$ cat src/rtl/nn_pkg.sv
// Shared types and sizing helpers for the neural-network parameter path.
// Used by the loader, the network datapath and their benches.
package nn_pkg;

    typedef enum logic [2:0] {
        RG_W1    = 3'd0,
        RG_B1    = 3'd1,
        RG_W2    = 3'd2,
        RG_B2    = 3'd3,
        RG_INPUT = 3'd4
    } region_t;

    localparam int DEF_IN_SIZE  = 2;
    localparam int DEF_HIDDEN1  = 64;
    localparam int DEF_OUT_SIZE = 3;
    localparam int DEF_WIDTH    = 18;
    localparam int DEF_BATCH    = 300;

    function automatic int max3(input int a, input int b, input int c);
        int m;
        m = (a > b) ? a : b;
        return (m > c) ? m : c;
    endfunction

    // An index range of n entries never collapses below one bit.
    function automatic int idx_w(input int n);
        return (n > 1) ? $clog2(n) : 1;
    endfunction

    function automatic int word_count(input int i, input int h,
                                      input int o, input int b);
        return h * i + h + o * h + o + b * i;
    endfunction

    localparam int DEF_WORDS =
        word_count(DEF_IN_SIZE, DEF_HIDDEN1, DEF_OUT_SIZE, DEF_BATCH);
    localparam int DEF_ROW_W =
        idx_w(max3(DEF_HIDDEN1, DEF_OUT_SIZE, DEF_BATCH));
    localparam int DEF_COL_W =
        idx_w(max3(DEF_IN_SIZE, DEF_HIDDEN1, 1));

endpackage

$ cat src/rtl/nn_index_counter.sv
// Row-major row/col walker; col runs fastest and the whole counter
// returns to zero after the last element of the region.
module nn_index_counter #(
    parameter int ROW_W = 9,
    parameter int COL_W = 6
) (
    input  logic             clk,
    input  logic             rst_n,
    input  logic             en,
    input  logic             clr,
    input  logic [COL_W:0]   row_len,
    input  logic [ROW_W:0]   row_cnt,
    output logic [ROW_W-1:0] row,
    output logic [COL_W-1:0] col,
    output logic             wrap,
    output logic             last
);

    assign wrap = ({1'b0, col} == row_len - 1'b1);
    assign last = wrap && ({1'b0, row} == row_cnt - 1'b1);

    always_ff @(posedge clk or negedge rst_n) begin
        if (!rst_n) begin
            row <= '0;
            col <= '0;
        end else if (clr) begin
            row <= '0;
            col <= '0;
        end else if (en) begin
            if (last) begin
                row <= '0;
                col <= '0;
            end else if (wrap) begin
                row <= row + 1'b1;
                col <= '0;
            end else begin
                col <= col + 1'b1;
            end
        end
    end

endmodule

$ cat src/rtl/nn_param_loader.sv
// Streams W1, B1, W2, B2 and the input batch into parameter memory,
// one registered write per accepted beat, with framing-error tracking.
module nn_param_loader
    import nn_pkg::*;
#(
    parameter  int IN_SIZE  = DEF_IN_SIZE,
    parameter  int HIDDEN1  = DEF_HIDDEN1,
    parameter  int OUT_SIZE = DEF_OUT_SIZE,
    parameter  int WIDTH    = DEF_WIDTH,
    parameter  int BATCH    = DEF_BATCH,
    localparam int ROW_W    = idx_w(max3(HIDDEN1, OUT_SIZE, BATCH)),
    localparam int COL_W    = idx_w(max3(IN_SIZE, HIDDEN1, 1))
) (
    input  logic                    clk,
    input  logic                    rst_n,
    input  logic                    start,
    input  logic                    abort,
    input  logic                    s_valid,
    output logic                    s_ready,
    input  logic signed [WIDTH-1:0] s_data,
    input  logic                    s_last,
    output logic                    wr_en,
    output logic [2:0]              wr_sel,
    output logic [ROW_W-1:0]        wr_row,
    output logic [COL_W-1:0]        wr_col,
    output logic signed [WIDTH-1:0] wr_data,
    output logic                    busy,
    output logic                    done,
    output logic                    err
);

    typedef enum logic [2:0] {
        IDLE, LD_W1, LD_B1, LD_W2, LD_B2, LD_IN, FINISH
    } state_t;

    localparam logic [COL_W:0] LEN_IN  = (COL_W + 1)'(IN_SIZE);
    localparam logic [COL_W:0] LEN_H   = (COL_W + 1)'(HIDDEN1);
    localparam logic [COL_W:0] LEN_ONE = (COL_W + 1)'(1);
    localparam logic [ROW_W:0] CNT_H   = (ROW_W + 1)'(HIDDEN1);
    localparam logic [ROW_W:0] CNT_O   = (ROW_W + 1)'(OUT_SIZE);
    localparam logic [ROW_W:0] CNT_B   = (ROW_W + 1)'(BATCH);

    state_t           state, state_nxt, ld_nxt;
    region_t          region;
    logic [COL_W:0]   row_len;
    logic [ROW_W:0]   row_cnt;
    logic [ROW_W-1:0] cnt_row;
    logic [COL_W-1:0] cnt_col;
    logic             cnt_wrap, cnt_last;
    logic             ld, xfer, region_end, final_beat, early;

    assign ld         = (state inside {LD_W1, LD_B1, LD_W2, LD_B2, LD_IN});
    assign s_ready    = ld;
    assign busy       = (state != IDLE);
    // Abort wins over a same-cycle beat, which is then dropped.
    assign xfer       = s_valid && ld && !abort;
    assign region_end = cnt_wrap && cnt_last;
    assign final_beat = (state == LD_IN) && region_end;
    assign early      = xfer && s_last && !final_beat;

    nn_index_counter #(
        .ROW_W (ROW_W),
        .COL_W (COL_W)
    ) u_idx (
        .clk     (clk),
        .rst_n   (rst_n),
        .en      (xfer),
        .clr     (!ld || abort),
        .row_len (row_len),
        .row_cnt (row_cnt),
        .row     (cnt_row),
        .col     (cnt_col),
        .wrap    (cnt_wrap),
        .last    (cnt_last)
    );

    always_ff @(posedge clk or negedge rst_n) begin
        if (!rst_n) state <= IDLE;
        else        state <= state_nxt;
    end

    always_comb begin
        state_nxt = state;
        ld_nxt    = state;
        region    = RG_W1;
        row_len   = LEN_IN;
        row_cnt   = CNT_H;
        unique case (state)
            IDLE:   if (start) state_nxt = LD_W1;
            LD_W1:  ld_nxt = LD_B1;
            LD_B1: begin
                region  = RG_B1;
                row_len = LEN_ONE;
                ld_nxt  = LD_W2;
            end
            LD_W2: begin
                region  = RG_W2;
                row_len = LEN_H;
                row_cnt = CNT_O;
                ld_nxt  = LD_B2;
            end
            LD_B2: begin
                region  = RG_B2;
                row_len = LEN_ONE;
                row_cnt = CNT_O;
                ld_nxt  = LD_IN;
            end
            LD_IN: begin
                region  = RG_INPUT;
                row_cnt = CNT_B;
                ld_nxt  = FINISH;
            end
            FINISH: state_nxt = IDLE;
            default: state_nxt = IDLE;
        endcase
        if (ld) begin
            if (abort || early)            state_nxt = IDLE;
            else if (xfer && region_end)   state_nxt = ld_nxt;
        end
    end

    always_ff @(posedge clk or negedge rst_n) begin
        if (!rst_n) begin
            wr_en   <= 1'b0;
            wr_sel  <= '0;
            wr_row  <= '0;
            wr_col  <= '0;
            wr_data <= '0;
            done    <= 1'b0;
            err     <= 1'b0;
        end else begin
            wr_en <= xfer;
            if (xfer) begin
                wr_sel  <= region;
                wr_row  <= cnt_row;
                wr_col  <= cnt_col;
                wr_data <= s_data;
            end
            done <= (state == FINISH);
            // s_last must coincide exactly with the final beat.
            if (state == IDLE && start)         err <= 1'b0;
            else if (xfer && (s_last != final_beat)) err <= 1'b1;
        end
    end

endmodule

$ cat config.mk
export PLATFORM = ihp-sg13g2
export DESIGN_NAME = nn_param_loader
export DESIGN_NICKNAME = d
export VERILOG_FILES = /design/src/rtl/nn_pkg.sv /design/src/rtl/nn_index_counter.sv /design/src/rtl/nn_param_loader.sv
export SDC_FILE = /design/constraint.sdc
export NUM_CORES = 1
export LEC_CHECK = 0
export BUFFER_PORTS_ARGS = -buffer_cell sg13g2_buf_2
export CORE_MARGIN = 30
export CORE_UTILIZATION = 46
export DETAILED_ROUTE_END_ITERATION = 8
export PLACE_DENSITY = 0.85
export SYNTH_ARGS = -nofsm -noshare
export SYNTH_HDL_FRONTEND = slang
export SYNTH_SLANG_ARGS = --single-unit
$ cat constraint.sdc
create_clock -name clk -period 1.3 [get_ports clk]
set_input_delay 0.13 -clock clk [delete_from_list [all_inputs] [get_ports clk]]
set_output_delay 0.13 -clock clk [all_outputs]
set_load 0.005 [all_outputs]
==> results of run 1 <==
-- layer usage --
layer	track usage, %	vias up	wire length, um
Metal5	0	-	42
Metal4	0.595	7	1320
Metal3	8.25	169	4500
Metal2	18.2	1215	7430
Metal1	-	1265	-
-- through the flow --
stage,instances,power (mW),setup TNS (ns),util (%),worst slack (ns)
2_1_floorplan,254,3.12,0,-,0.0569
4_1_cts,427,5.04,-0.163,65.5,-0.0275
6_report,426,5.07,-2.13,66.1,-0.218
3_5_place_dp,368,3.53,-1.29,56.3,-0.123
3_3_place_gp,367,3.51,-0.0461,56.2,-0.0461
5_1_grt,426,5.24,-3.58,66.1,-0.327
-- worst max path at each step --
stage          slack [ns]          startpoint  cells after the start                  endpoint
2_1_floorplan        0.06  state[1]$_DFF_PN0_                      7  u_idx.row[0]$_DFFE_PN0P_
3_3_place_gp        -0.05  state[2]$_DFF_PN0_                      9        state[1]$_DFF_PN0_
3_5_place_dp        -0.12  state[2]$_DFF_PN0_                      9        state[1]$_DFF_PN0_
4_1_cts             -0.03  state[2]$_DFF_PN0_                      9           err$_DFFE_PN0P_
5_1_grt             -0.33  state[0]$_DFF_PN0_                      9  u_idx.row[6]$_DFFE_PN0P_
6_report            -0.22  state[0]$_DFF_PN0_                      9  u_idx.row[3]$_DFFE_PN0P_
-- sequential cells by signal, indices dropped and copies added (netlist names) --
| name | cells |
|---|---|
| wr_data | 18 |
| u_idx.row | 9 |
| wr_row | 9 |
| u_idx.col | 6 |
| wr_col | 6 |
| state | 3 |
| wr_sel | 3 |
| done | 1 |
| err | 1 |
| wr_en | 1 |
-- what timing repair did --
action                                  4_1_cts  5_1_grt
endpoints found under the setup margin       25       49
setup buffers                                17        3
hold buffers                                 18        0
endpoints found under the hold margin        18        0
gates resized for setup                      27       15
gates cloned                                  0        0
pin swaps                                    16       17
-- kinds of logic (layout without fill, tap and decap cells) --
family | count (synthesis) | in the layout | synth area share [%]
xor+xnor | 16 | 16 | 4.72
simple gates | 100 | 100 | 18.0
mux | 31 | 31 | 11.4
flops | 57 | 57 | 56.7
compound gates | 31 | 31 | 6.15
buf+inv | 19 | 191 | 2.95
-- synth_stat cells, drive strengths merged, types with 7 or more instances --
library cell   n
nand4          8
nor3           8
and2           7
xnor2          8
dfrbpq        57
nor2          28
inv           10
o21ai         21
nand3          8
nand2         18
buf            9
mux2          31
xor2           8
nand2b         8
-- final cells by class --
class | count | area share, %
clock inverters | 7 | 0.547
multi-input cells | 178 | 30.0
repair buffers | 157 | 22.9
inverters | 10 | 0.808
clock buffers | 17 | 5.63
flip-flops and latches | 57 | 40.2
-- where the power goes --
group	internal (mW)	switching (mW)
logic	0.417	0.331
clock network	0.941	0.524
registers	2.75	0.106
total	4.11	0.961
-- critical path: cells and delay by family, from the launching register on --
family / cells / cell delay [ns]
AOI/OAI and AO/OA: 1 / 0.21
buffers and inverters: 3 / 0.38
and+or+nand+nor: 4 / 0.51
DFF: 1 / 0.20
xor gates and xnor gates: 1 / 0.11
==> summary.md, run 1 <==
| Metric | Value |
|---|---|
| Status | `finished, violations left` |
| Failing checks | `max-fanout violations, negative setup slack` |
| Mapped cell area | `4920 sq um` |
| Largest net degree at the start of global routing | `17` |
| Vias in the first global route | `2,571` |
| YS warnings | `1` |
| Via density per instance | `6.23` |
| Post-synthesis sequential area ratio | `56.7%` |
| Share of cells above drive strength 1 | `30.5%` |
| Highest achievable clock rate | `659 MHz` |
| H-tree depth | `4` |
| Cell Pwr Density | `728 nW/um^2` |
| Share of the synthesized area in the top cell type | `56.7%` |
| Site Rows | `27` |
| First-pass GRT wire length | `18.7 mm` |
| Design area | `6960 sq um` |
| Setup ws final | `-0.218 ns` |
| Rel. slew slack | `90.2%` |
| # diodes | `0` |
| Tightest Pin Transition | `0.246 ns` |
| Fin crit period | `1.52 ns` |
| Reg2reg start | `state[0]$_DFF_PN0_` |
| Die Ht | `163 um` |
| Detail Route Antenna Nets | `0` |
| Final hold vios | `0` |
| Placer congestion estimate | `0.495` |
| Clk slew on worst S/H paths | `0.03 ns` |
| RSZ-0062 raised after global routing | `true` |
| Multi-input gate area in the final layout | `2090 sq um` |
| Clk root buf | `buf_4` |
| Clk sinks | `57` |
| Die W | `163 um` |
| Final-layout fill cell count | `455` |
| Buffers on Ports | `64` |
| Commonest non-fill, non-tap cell in the layout | `buf_2` |
| Register area | `2800 sq um` |
| WP data required | `1.51 ns` |
| TritonCTS Buffers | `17` |
| Fin Clk Skew | `0.0140 ns` |
| P_leak | `287 nW` |
| Gr ovfl total | `0` |
| I/O Pins | `65` |
| Synth Register Bits | `57` |
| DP Area | `5930 sq um` |
| Routed length per instance | `31.2 um` |
| Cell variety after synth | `31` |
| Initial Utilization | `46.7%` |
| CP cell instances | `buf_1 -> inv_1 -> or2_1 -> xnor2_1 -> nor2_1 -> nand4_1 -> o21ai_1 -> buf_4 -> nor2_2` |
| Max rail drop VDD | `8230 uV` |
| Core area | `10,500 sq um` |
| Avg Cell Area, Syn | `19.4 sq um` |
| Via count | `2,656` |
| Starting DRT DRC Count | `192` |
| CP arrival | `1.72 ns` |
| FF-to-FF path depth | `9` |
| Max-slew violations | `0` |
| Crit Path Category | `reg -> reg` |
| Max-Cap Viols | `0` |
| Max Root-Sink Buffers | `2` |
| GRT Total Usage | `6.46%` |
| Drt first pass iters | `4` |
| Final hold slack | `0.0627 ns` |
| Final Setup Violations | `13` |
| Crit path max-delay cell type | `nand4_1` |
| R2R Setup Slk | `-0.22 ns` |
| # nets final | `445` |
| Routed WL | `13.3 mm` |
| DP HPWL | `8.79 mm` |
| R2r endpoint | `u_idx.row[3]$_DFFE_PN0P_` |
| Tapcells inserted | `0` |
| Die area | `26,700 sq um` |
| Number of antenna violations at the first check in global routing | `0` |
| Critical Path Max Stage Delay | `0.22 ns` |
| Cell taking the most area after synthesis | `dfrbpq_1` |
| Worst-Skew Late Latency | `0.33 ns` |
| Post-synth top flop | `dfrbpq_1` |
| CP Max Fanout | `7` |
| Fin crit share | `117%` |
| Max-fanout violation count | `1` |
| Setup crit start kind | `flop` |
| Drt drc | `0` |
| Hold WC Path Type | `in -> async` |
| Syn-to-layout area delta | `41.5%` |
| Dominant cells by area after synthesis | `dfrbpq_1 (57%), mux2_1 (11%), nor2_1 (4.0%)` |
| CTS tree | `built` |
| Net Count, Synth | `278` |
| Most frequent cells in the layout | `buf_2 (75), dfrbpq_1 (53), buf_1 (53)` |
| Mapped Cells | `254` |
| Crit end category | `flop` |
Note: power is estimated with default switching activity, not from simulation.
==> run 2, diff against run 1 <==
SKIP_CTS_REPAIR_TIMING = 1   (was default)
==> summary.md, run 2 (same netlist as run 1, synthesis figures left out) <==
| Metric | Value |
|---|---|
| Final-layout fill cell count | `484 (was 455)` |
| Crit path max-delay cell type | `nand4_1 (unchanged)` |
| DP HPWL | `8.79 mm (unchanged)` |
| Fin crit share | `114% (was 117%)` |
| Routed length per instance | `29.8 um (was 31.2 um)` |
| WL Metal3 | `4.33 mm (was 4.50 mm)` |
| Clk slew on worst S/H paths | `0.03 ns (about the same)` |
| Starting DRT DRC Count | `186 (was 192)` |
| Reg2reg start | `state[2]$_DFF_PN0_ (was state[0]$_DFF_PN0_)` |
| Non-filler instance count after layout | `416 (was 426)` |
| Share of cells above drive strength 1 | `28.6% (was 30.5%)` |
| Number of flip-flops in the largest register | `18 (unchanged)` |
| Detail Route Antenna Nets | `0 (unchanged)` |
| CTS tree | `built (unchanged)` |
| Die area | `26,700 sq um (unchanged)` |
| CP arrival | `1.69 ns (was 1.72 ns)` |
| Initial Utilization | `46.7% (unchanged)` |
| Die W | `163 um (unchanged)` |
| # diodes | `0 (unchanged)` |
| Status | `finished, violations left (unchanged)` |
| Largest net degree at the start of global routing | `17 (unchanged)` |
| Largest regs | `wr_data (18), u_idx.row (9), wr_row (9) (unchanged)` |
| Post-place setup slack | `-0.123 ns (unchanged)` |
| Vias in the first global route | `2,356 (was 2,571)` |
| Rel. slew slack | `90.0% (was 90.2%)` |
| Hold WC Path Type | `in -> reg (was in -> async)` |
| Syn-to-layout area delta | `38.4% (was 41.5%)` |
| Via density per instance | `6.04 (was 6.23)` |
| CP Max Fanout | `7 (unchanged)` |
| TritonCTS Buffers | `17 (unchanged)` |
| Largest Register | `wr_data (unchanged)` |
| Max-fanout violation count | `1 (unchanged)` |
| Max Root-Sink Buffers | `2 (unchanged)` |
| WP data required | `1.51 ns (about the same)` |
| Routed WL | `12.4 mm (was 13.3 mm)` |
| Worst-Skew Late Latency | `0.33 ns (about the same)` |
| Via count | `2,513 (was 2,656)` |
| Setup crit start kind | `flop (unchanged)` |
| # nets final | `435 (was 445)` |
| Drt first pass iters | `4 (unchanged)` |
| Multi-input gate area in the final layout | `2050 sq um (was 2090 sq um)` |
| Critical Path Max Stage Delay | `0.23 ns (was 0.22 ns)` |
| Final Setup Violations | `12 (was 13)` |
| Setup ws final | `-0.184 ns (was -0.218 ns)` |
| Die Ht | `163 um (unchanged)` |
| Gr ovfl total | `0 (unchanged)` |
| Core area | `10,500 sq um (unchanged)` |
| Crit Path Category | `reg -> reg (unchanged)` |
| Commonest non-fill, non-tap cell in the layout | `buf_2 (unchanged)` |
| R2R Setup Slk | `-0.18 ns (was -0.22 ns)` |
| Register area | `2800 sq um (about the same)` |
| Metal4 wire length | `801 um (was 1.32 mm)` |
| Highest achievable clock rate | `674 MHz (was 659 MHz)` |
| Clk sinks | `57 (unchanged)` |
| Cell Pwr Density | `740 nW/um^2 (was 728 nW/um^2)` |
| I/O Pins | `65 (unchanged)` |
| Fin Clk Skew | `0.00824 ns (was 0.0140 ns)` |
| Drt drc | `0 (unchanged)` |
| Critical Path Source | `state[2]$_DFF_PN0_ (was state[0]$_DFF_PN0_)` |
| Max rail drop VDD | `7910 uV (was 8230 uV)` |
| Buffers on Ports | `64 (unchanged)` |
| Max-slew violations | `0 (unchanged)` |
| Final hold vios | `0 (unchanged)` |
| Hold Crit Start | `s_data[0]` |
| Final hold slack | `0.0102 ns (was 0.0627 ns)` |
| GRT Total Usage | `5.63% (was 6.46%)` |
| Failing checks | `max-fanout violations, negative setup slack (unchanged)` |
| H-tree depth | `4 (unchanged)` |
| CP cell instances | `buf_8 -> nand2b_1 -> a21oi_2 -> xnor2_1 -> nor2_2 -> nand4_1 -> o21ai_1 -> buf_4 -> nor2_1 (was buf_1 -> inv_1 -> or2_1 -> xnor2_1 -> nor2_1 -> nand4_1 -> o21ai_1 -> buf_4 -> nor2_2)` |
| RSZ-0062 raised after global routing | `true (unchanged)` |
| Most frequent cells in the layout | `buf_2 (74), dfrbpq_1 (54), buf_1 (47) (was buf_2 (75), dfrbpq_1 (53), buf_1 (53))` |
| Number of antenna violations at the first check in global routing | `0 (unchanged)` |
| Setup TNS | `-1.84 ns (was -2.13 ns)` |
| First-pass GRT wire length | `16.3 mm (was 18.7 mm)` |
| Site Rows | `27 (unchanged)` |
| P_leak | `291 nW (was 287 nW)` |
| Max-Cap Viols | `0 (unchanged)` |
| Fin crit period | `1.48 ns (was 1.52 ns)` |
| Crit end category | `flop (unchanged)` |
| Tightest Pin Transition | `0.251 ns (was 0.246 ns)` |
| Clk root buf | `buf_4 (unchanged)` |
| DRT Metal2 WL | `7.28 mm (was 7.43 mm)` |
| Placed cell count | `368 (unchanged)` |
| Tapcells inserted | `0 (unchanged)` |
| Placer congestion estimate | `0.495 (unchanged)` |
[run 2: cell types whose count changed in the layout (fill, tap and decap cells not counted)]
cell | before | now
dlygate4sd3_1 | 18 | 17
dfrbpq_2 | 4 | 3
buf_2 | 75 | 74
buf_1 | 53 | 47
nor4_1 | 0 | 1
buf_8 | 24 | 22
nor4_2 | 3 | 2
nor2_1 | 19 | 23
nand2_1 | 15 | 17
dfrbpq_1 | 53 | 54
nand2_2 | 3 | 1
nor2_2 | 9 | 5
[run 2: routing by layer]
metal	part of all wire [%]	up-vias	track usage, %
Metal1	-	1249	-
Metal2	59	1156	15.7
Metal3	35	108	7.57
Metal4	6.5	0	0.153
Metal5	0	-	0
[run 2: where the power goes]
| part | internal, mW | switching [mW] | total [mW] |
|---|---|---|---|
| registers | 2.75 | 0.0985 | 2.85 |
| clock network | 0.941 | 0.530 | 1.47 |
| logic | 0.407 | 0.312 | 0.719 |
| total | 4.10 | 0.941 | 5.04 |
[run 2: critical path, delay by kind of cell, from the launching register on]
| family | cells | cell delay [ns] |
|---|---|---|
| simple gates | 4 | 0.51 |
| buf+inv | 2 | 0.25 |
| compound gates | 2 | 0.27 |
| xor+xnor | 1 | 0.11 |
| flops | 1 | 0.22 |
[run 2: per-stage QoR]
stage          cell area [sq um]  power (mW)  util (%)
2_1_floorplan               4920        3.12         -
3_3_place_gp                5920        3.51      56.2
3_5_place_dp                5930        3.53      56.3
4_1_cts                     6360        5.00      60.3
5_1_grt                     6810        5.21      64.7
6_report                    6810        5.04      64.7
[run 2: area by class of cell]
type | instances | share of cell area [%]
sequential | 57 | 41.1
multi-input combinational | 178 | 30.1
timing repair buffer | 147 | 21.7
clock buffer | 17 | 5.75
inverter | 10 | 0.826
clock inverter | 7 | 0.559
[run 2: worst paths after layout]
kind / endpoint / cells past startpoint
worst max register to register: u_idx.row[3]$_DFFE_PN0P_ / 9
worst max-delay path: u_idx.row[3]$_DFFE_PN0P_ / 9
max in group asynchronous: wr_row[8]$_DFFE_PN0P_ / 4
worst min-delay path: wr_data[0]$_DFFE_PN0P_ / 2
min in group asynchronous: wr_data[10]$_DFFE_PN0P_ / 1
worst min register to register: wr_col[5]$_DFFE_PN0P_ / 2
==> run 3, diff against run 2 <==
GPL_TIMING_DRIVEN = 0   (was default)
PLACE_DENSITY = 0.83   (was 0.85)
REMOVE_ABC_BUFFERS = 1   (was default)
clock period = 1.87 ns   (was 1.3 ns; I/O delays follow)
==> summary.md, run 3 (same netlist as run 1, synthesis figures left out) <==
| Metric | Value |
|---|---|
| Max Root-Sink Buffers | `2 (unchanged)` |
| Starting DRT DRC Count | `137 (was 186)` |
| CP arrival | `1.97 ns (was 1.69 ns)` |
| Overall Power | `3.42 mW (was 5.04 mW)` |
| Crit end category | `flop (unchanged)` |
| Initial Utilization | `46.7% (unchanged)` |
| Most frequent cells in the layout | `buf_2 (67), dfrbpq_1 (56), mux2_1 (31) (was buf_2 (74), dfrbpq_1 (54), buf_1 (47))` |
| Largest regs | `wr_data (18), u_idx.row (9), wr_row (9) (unchanged)` |
| Setup ws final | `0.109 ns (was -0.184 ns)` |
| Routed WL | `10.4 mm (was 12.4 mm)` |
| Max-slew violations | `0 (unchanged)` |
| Commonest non-fill, non-tap cell in the layout | `buf_2 (unchanged)` |
| Setup crit start kind | `flop (unchanged)` |
| Critical Path Max Stage Delay | `0.29 ns (was 0.23 ns)` |
| Fin Clk Skew | `0.00345 ns (was 0.00824 ns)` |
| WP data required | `2.08 ns (was 1.51 ns)` |
| Placer congestion estimate | `0.515 (was 0.495)` |
| GRT Total Usage | `5.41% (was 5.63%)` |
| Via density per instance | `6.05 (was 6.04)` |
| Setup TNS | `0 ns (was -1.84 ns)` |
| Cell Pwr Density | `560 nW/um^2 (was 740 nW/um^2)` |
| Number of antenna violations at the first check in global routing | `0 (unchanged)` |
| Detail Route Antenna Nets | `0 (unchanged)` |
| Critical Path Source | `state[2]$_DFF_PN0_ (unchanged)` |
| H-tree depth | `4 (unchanged)` |
| P_leak | `317 nW (was 291 nW)` |
| Internal | `2.81 mW (was 4.10 mW)` |
| Final hold vios | `0 (unchanged)` |
| Most frequent CP cell | `nor2_1` |
| Max-Cap Viols | `0 (unchanged)` |
| CP Max Fanout | `8 (was 7)` |
| Crit Path Category | `reg -> reg (unchanged)` |
| TritonCTS Buffers | `17 (unchanged)` |
| Design area | `6110 sq um (was 6810 sq um)` |
| Core area | `10,500 sq um (unchanged)` |
| Fin crit period | `1.76 ns (was 1.48 ns)` |
| Final-layout fill cell count | `545 (was 484)` |
| DP Area | `5600 sq um (was 5930 sq um)` |
| Gr ovfl total | `0 (unchanged)` |
| Final core area utilization | `58.0% (was 64.7%)` |
| Worst-Skew Late Latency | `0.33 ns (about the same)` |
| Fin crit share | `94.2% (was 114%)` |
| Routed length per instance | `28.6 um (was 29.8 um)` |
| Post-place setup slack | `-0.424 ns (was -0.123 ns)` |
| Failing checks | `max-fanout violations (was max-fanout violations, negative setup slack)` |
| Net Sw Frac | `17.8% (was 18.7%)` |
| Clk pwr share | `29.5% (was 29.2%)` |
| First-pass GRT wire length | `15.7 mm (was 16.3 mm)` |
| Metal4 wire length | `229 um (was 801 um)` |
| Clk root buf | `buf_4 (unchanged)` |
| Number of flip-flops in the largest register | `18 (unchanged)` |
| DP HPWL | `8.10 mm (was 8.79 mm)` |
| I/O Pins | `65 (unchanged)` |
| Clk sinks | `57 (unchanged)` |
| CTS tree | `built (unchanged)` |
| Crit path max-delay cell type | `dfrbpq_1 (was nand4_1)` |
| Die area | `26,700 sq um (unchanged)` |
| Max-fanout violation count | `1 (unchanged)` |
| Rel. slew slack | `90.2% (was 90.0%)` |
| Max rail drop VDD | `5090 uV (was 7910 uV)` |
| Die W | `163 um (unchanged)` |
| Hold WC Path Type | `in -> reg (unchanged)` |
| Syn-to-layout area delta | `24.0% (was 38.4%)` |
| Final Setup Violations | `0 (was 12)` |
| Largest net degree at the start of global routing | `17 (unchanged)` |
| DRT Metal2 WL | `5.88 mm (was 7.28 mm)` |
| Die Ht | `163 um (unchanged)` |
| Hold Crit Start | `s_data[15] (was s_data[0])` |
| Largest Register | `wr_data (unchanged)` |
| Share of cells above drive strength 1 | `25.9% (was 28.6%)` |
| Vias in the first global route | `2,263 (was 2,356)` |
| Tapcells inserted | `0 (unchanged)` |
| Reg2reg start | `state[2]$_DFF_PN0_ (unchanged)` |
| Placed cell count | `335 (was 368)` |
| Buffers on Ports | `64 (unchanged)` |
| Via count | `2,197 (was 2,513)` |
| Site Rows | `27 (unchanged)` |
| P_sw | `0.610 mW (was 0.941 mW)` |
| Drt first pass iters | `4 (unchanged)` |
| CP cell instances | `buf_1 -> nand2b_1 -> or2_1 -> xnor2_1 -> nor2_1 -> nand4_1 -> o21ai_1 -> buf_2 -> nor2_1 (was buf_8 -> nand2b_1 -> a21oi_2 -> xnor2_1 -> nor2_2 -> nand4_1 -> o21ai_1 -> buf_4 -> nor2_1)` |
| # diodes | `0 (unchanged)` |
| Reg power frac | `57.9% (was 56.6%)` |
| Highest achievable clock rate | `568 MHz (was 674 MHz)` |
| WL Metal3 | `4.25 mm (was 4.33 mm)` |
| Drt drc | `0 (unchanged)` |
| Tightest Pin Transition | `0.246 ns (was 0.251 ns)` |
| Clk slew on worst S/H paths | `0.03 ns (about the same)` |
| Final hold slack | `0.0507 ns (was 0.0102 ns)` |
| Logic pwr share | `12.6% (was 14.3%)` |
| # nets final | `382 (was 435)` |
| Non-filler instance count after layout | `363 (was 416)` |
| Status | `finished, violations left (unchanged)` |
## run 3: area by class of cell
cell class                 count  area, sq um  area share, %
clock buffer                  17          392           6.42
clock inverter                 7         38.1          0.624
inverter                      10         56.2          0.921
multi-input combinational    178         2000           32.7
sequential                    57         2790           45.8
timing repair buffer          94          826           13.5
## run 3: power groups by stage
stage | registers [mW] | clock network [mW] | logic [mW]
2_1_floorplan | 1.99 | 0 | 0.173
3_3_place_gp | 2.00 | 0 | 0.402
3_5_place_dp | 1.99 | 0 | 0.439
4_1_cts | 1.98 | 1.03 | 0.440
5_1_grt | 2.00 | 1.09 | 0.480
6_report | 1.98 | 1.01 | 0.431
## run 3: worst paths after layout
| path | to | slack (ns) | cells after the start |
|---|---|---|---|
| max | u_idx.row[6]$_DFFE_PN0P_ | 0.11 | 9 |
| min reg2reg | wr_col[3]$_DFFE_PN0P_ | 0.28 | 2 |
| min | wr_data[15]$_DFFE_PN0P_ | 0.05 | 2 |
| min in group asynchronous | wr_data[8]$_DFFE_PN0P_ | 0.19 | 2 |
| max reg2reg | u_idx.row[6]$_DFFE_PN0P_ | 0.11 | 9 |
| max in group asynchronous | wr_row[4]$_DFFE_PN0P_ | 0.99 | 4 |
## run 3: per-layer routing
| metal | vias up | global-route usage (%) | part of all wire [%] |
|---|---|---|---|
| Metal5 | - | 0 | 0.14 |
| Metal4 | 2 | 0 | 2.2 |
| Metal3 | 52 | 7.97 | 41 |
| Metal2 | 1000 | 14.4 | 57 |
| Metal1 | 1143 | - | - |
## run 3: worst max-delay path: cells and delay by family (launching register included)
kind,cells,cell delay (ns)
AND/OR/NAND/NOR,5,0.68
XOR/XNOR,1,0.14
buffers and inverters,2,0.37
flip-flops,1,0.29
AO/OA/AOI/OAI,1,0.17
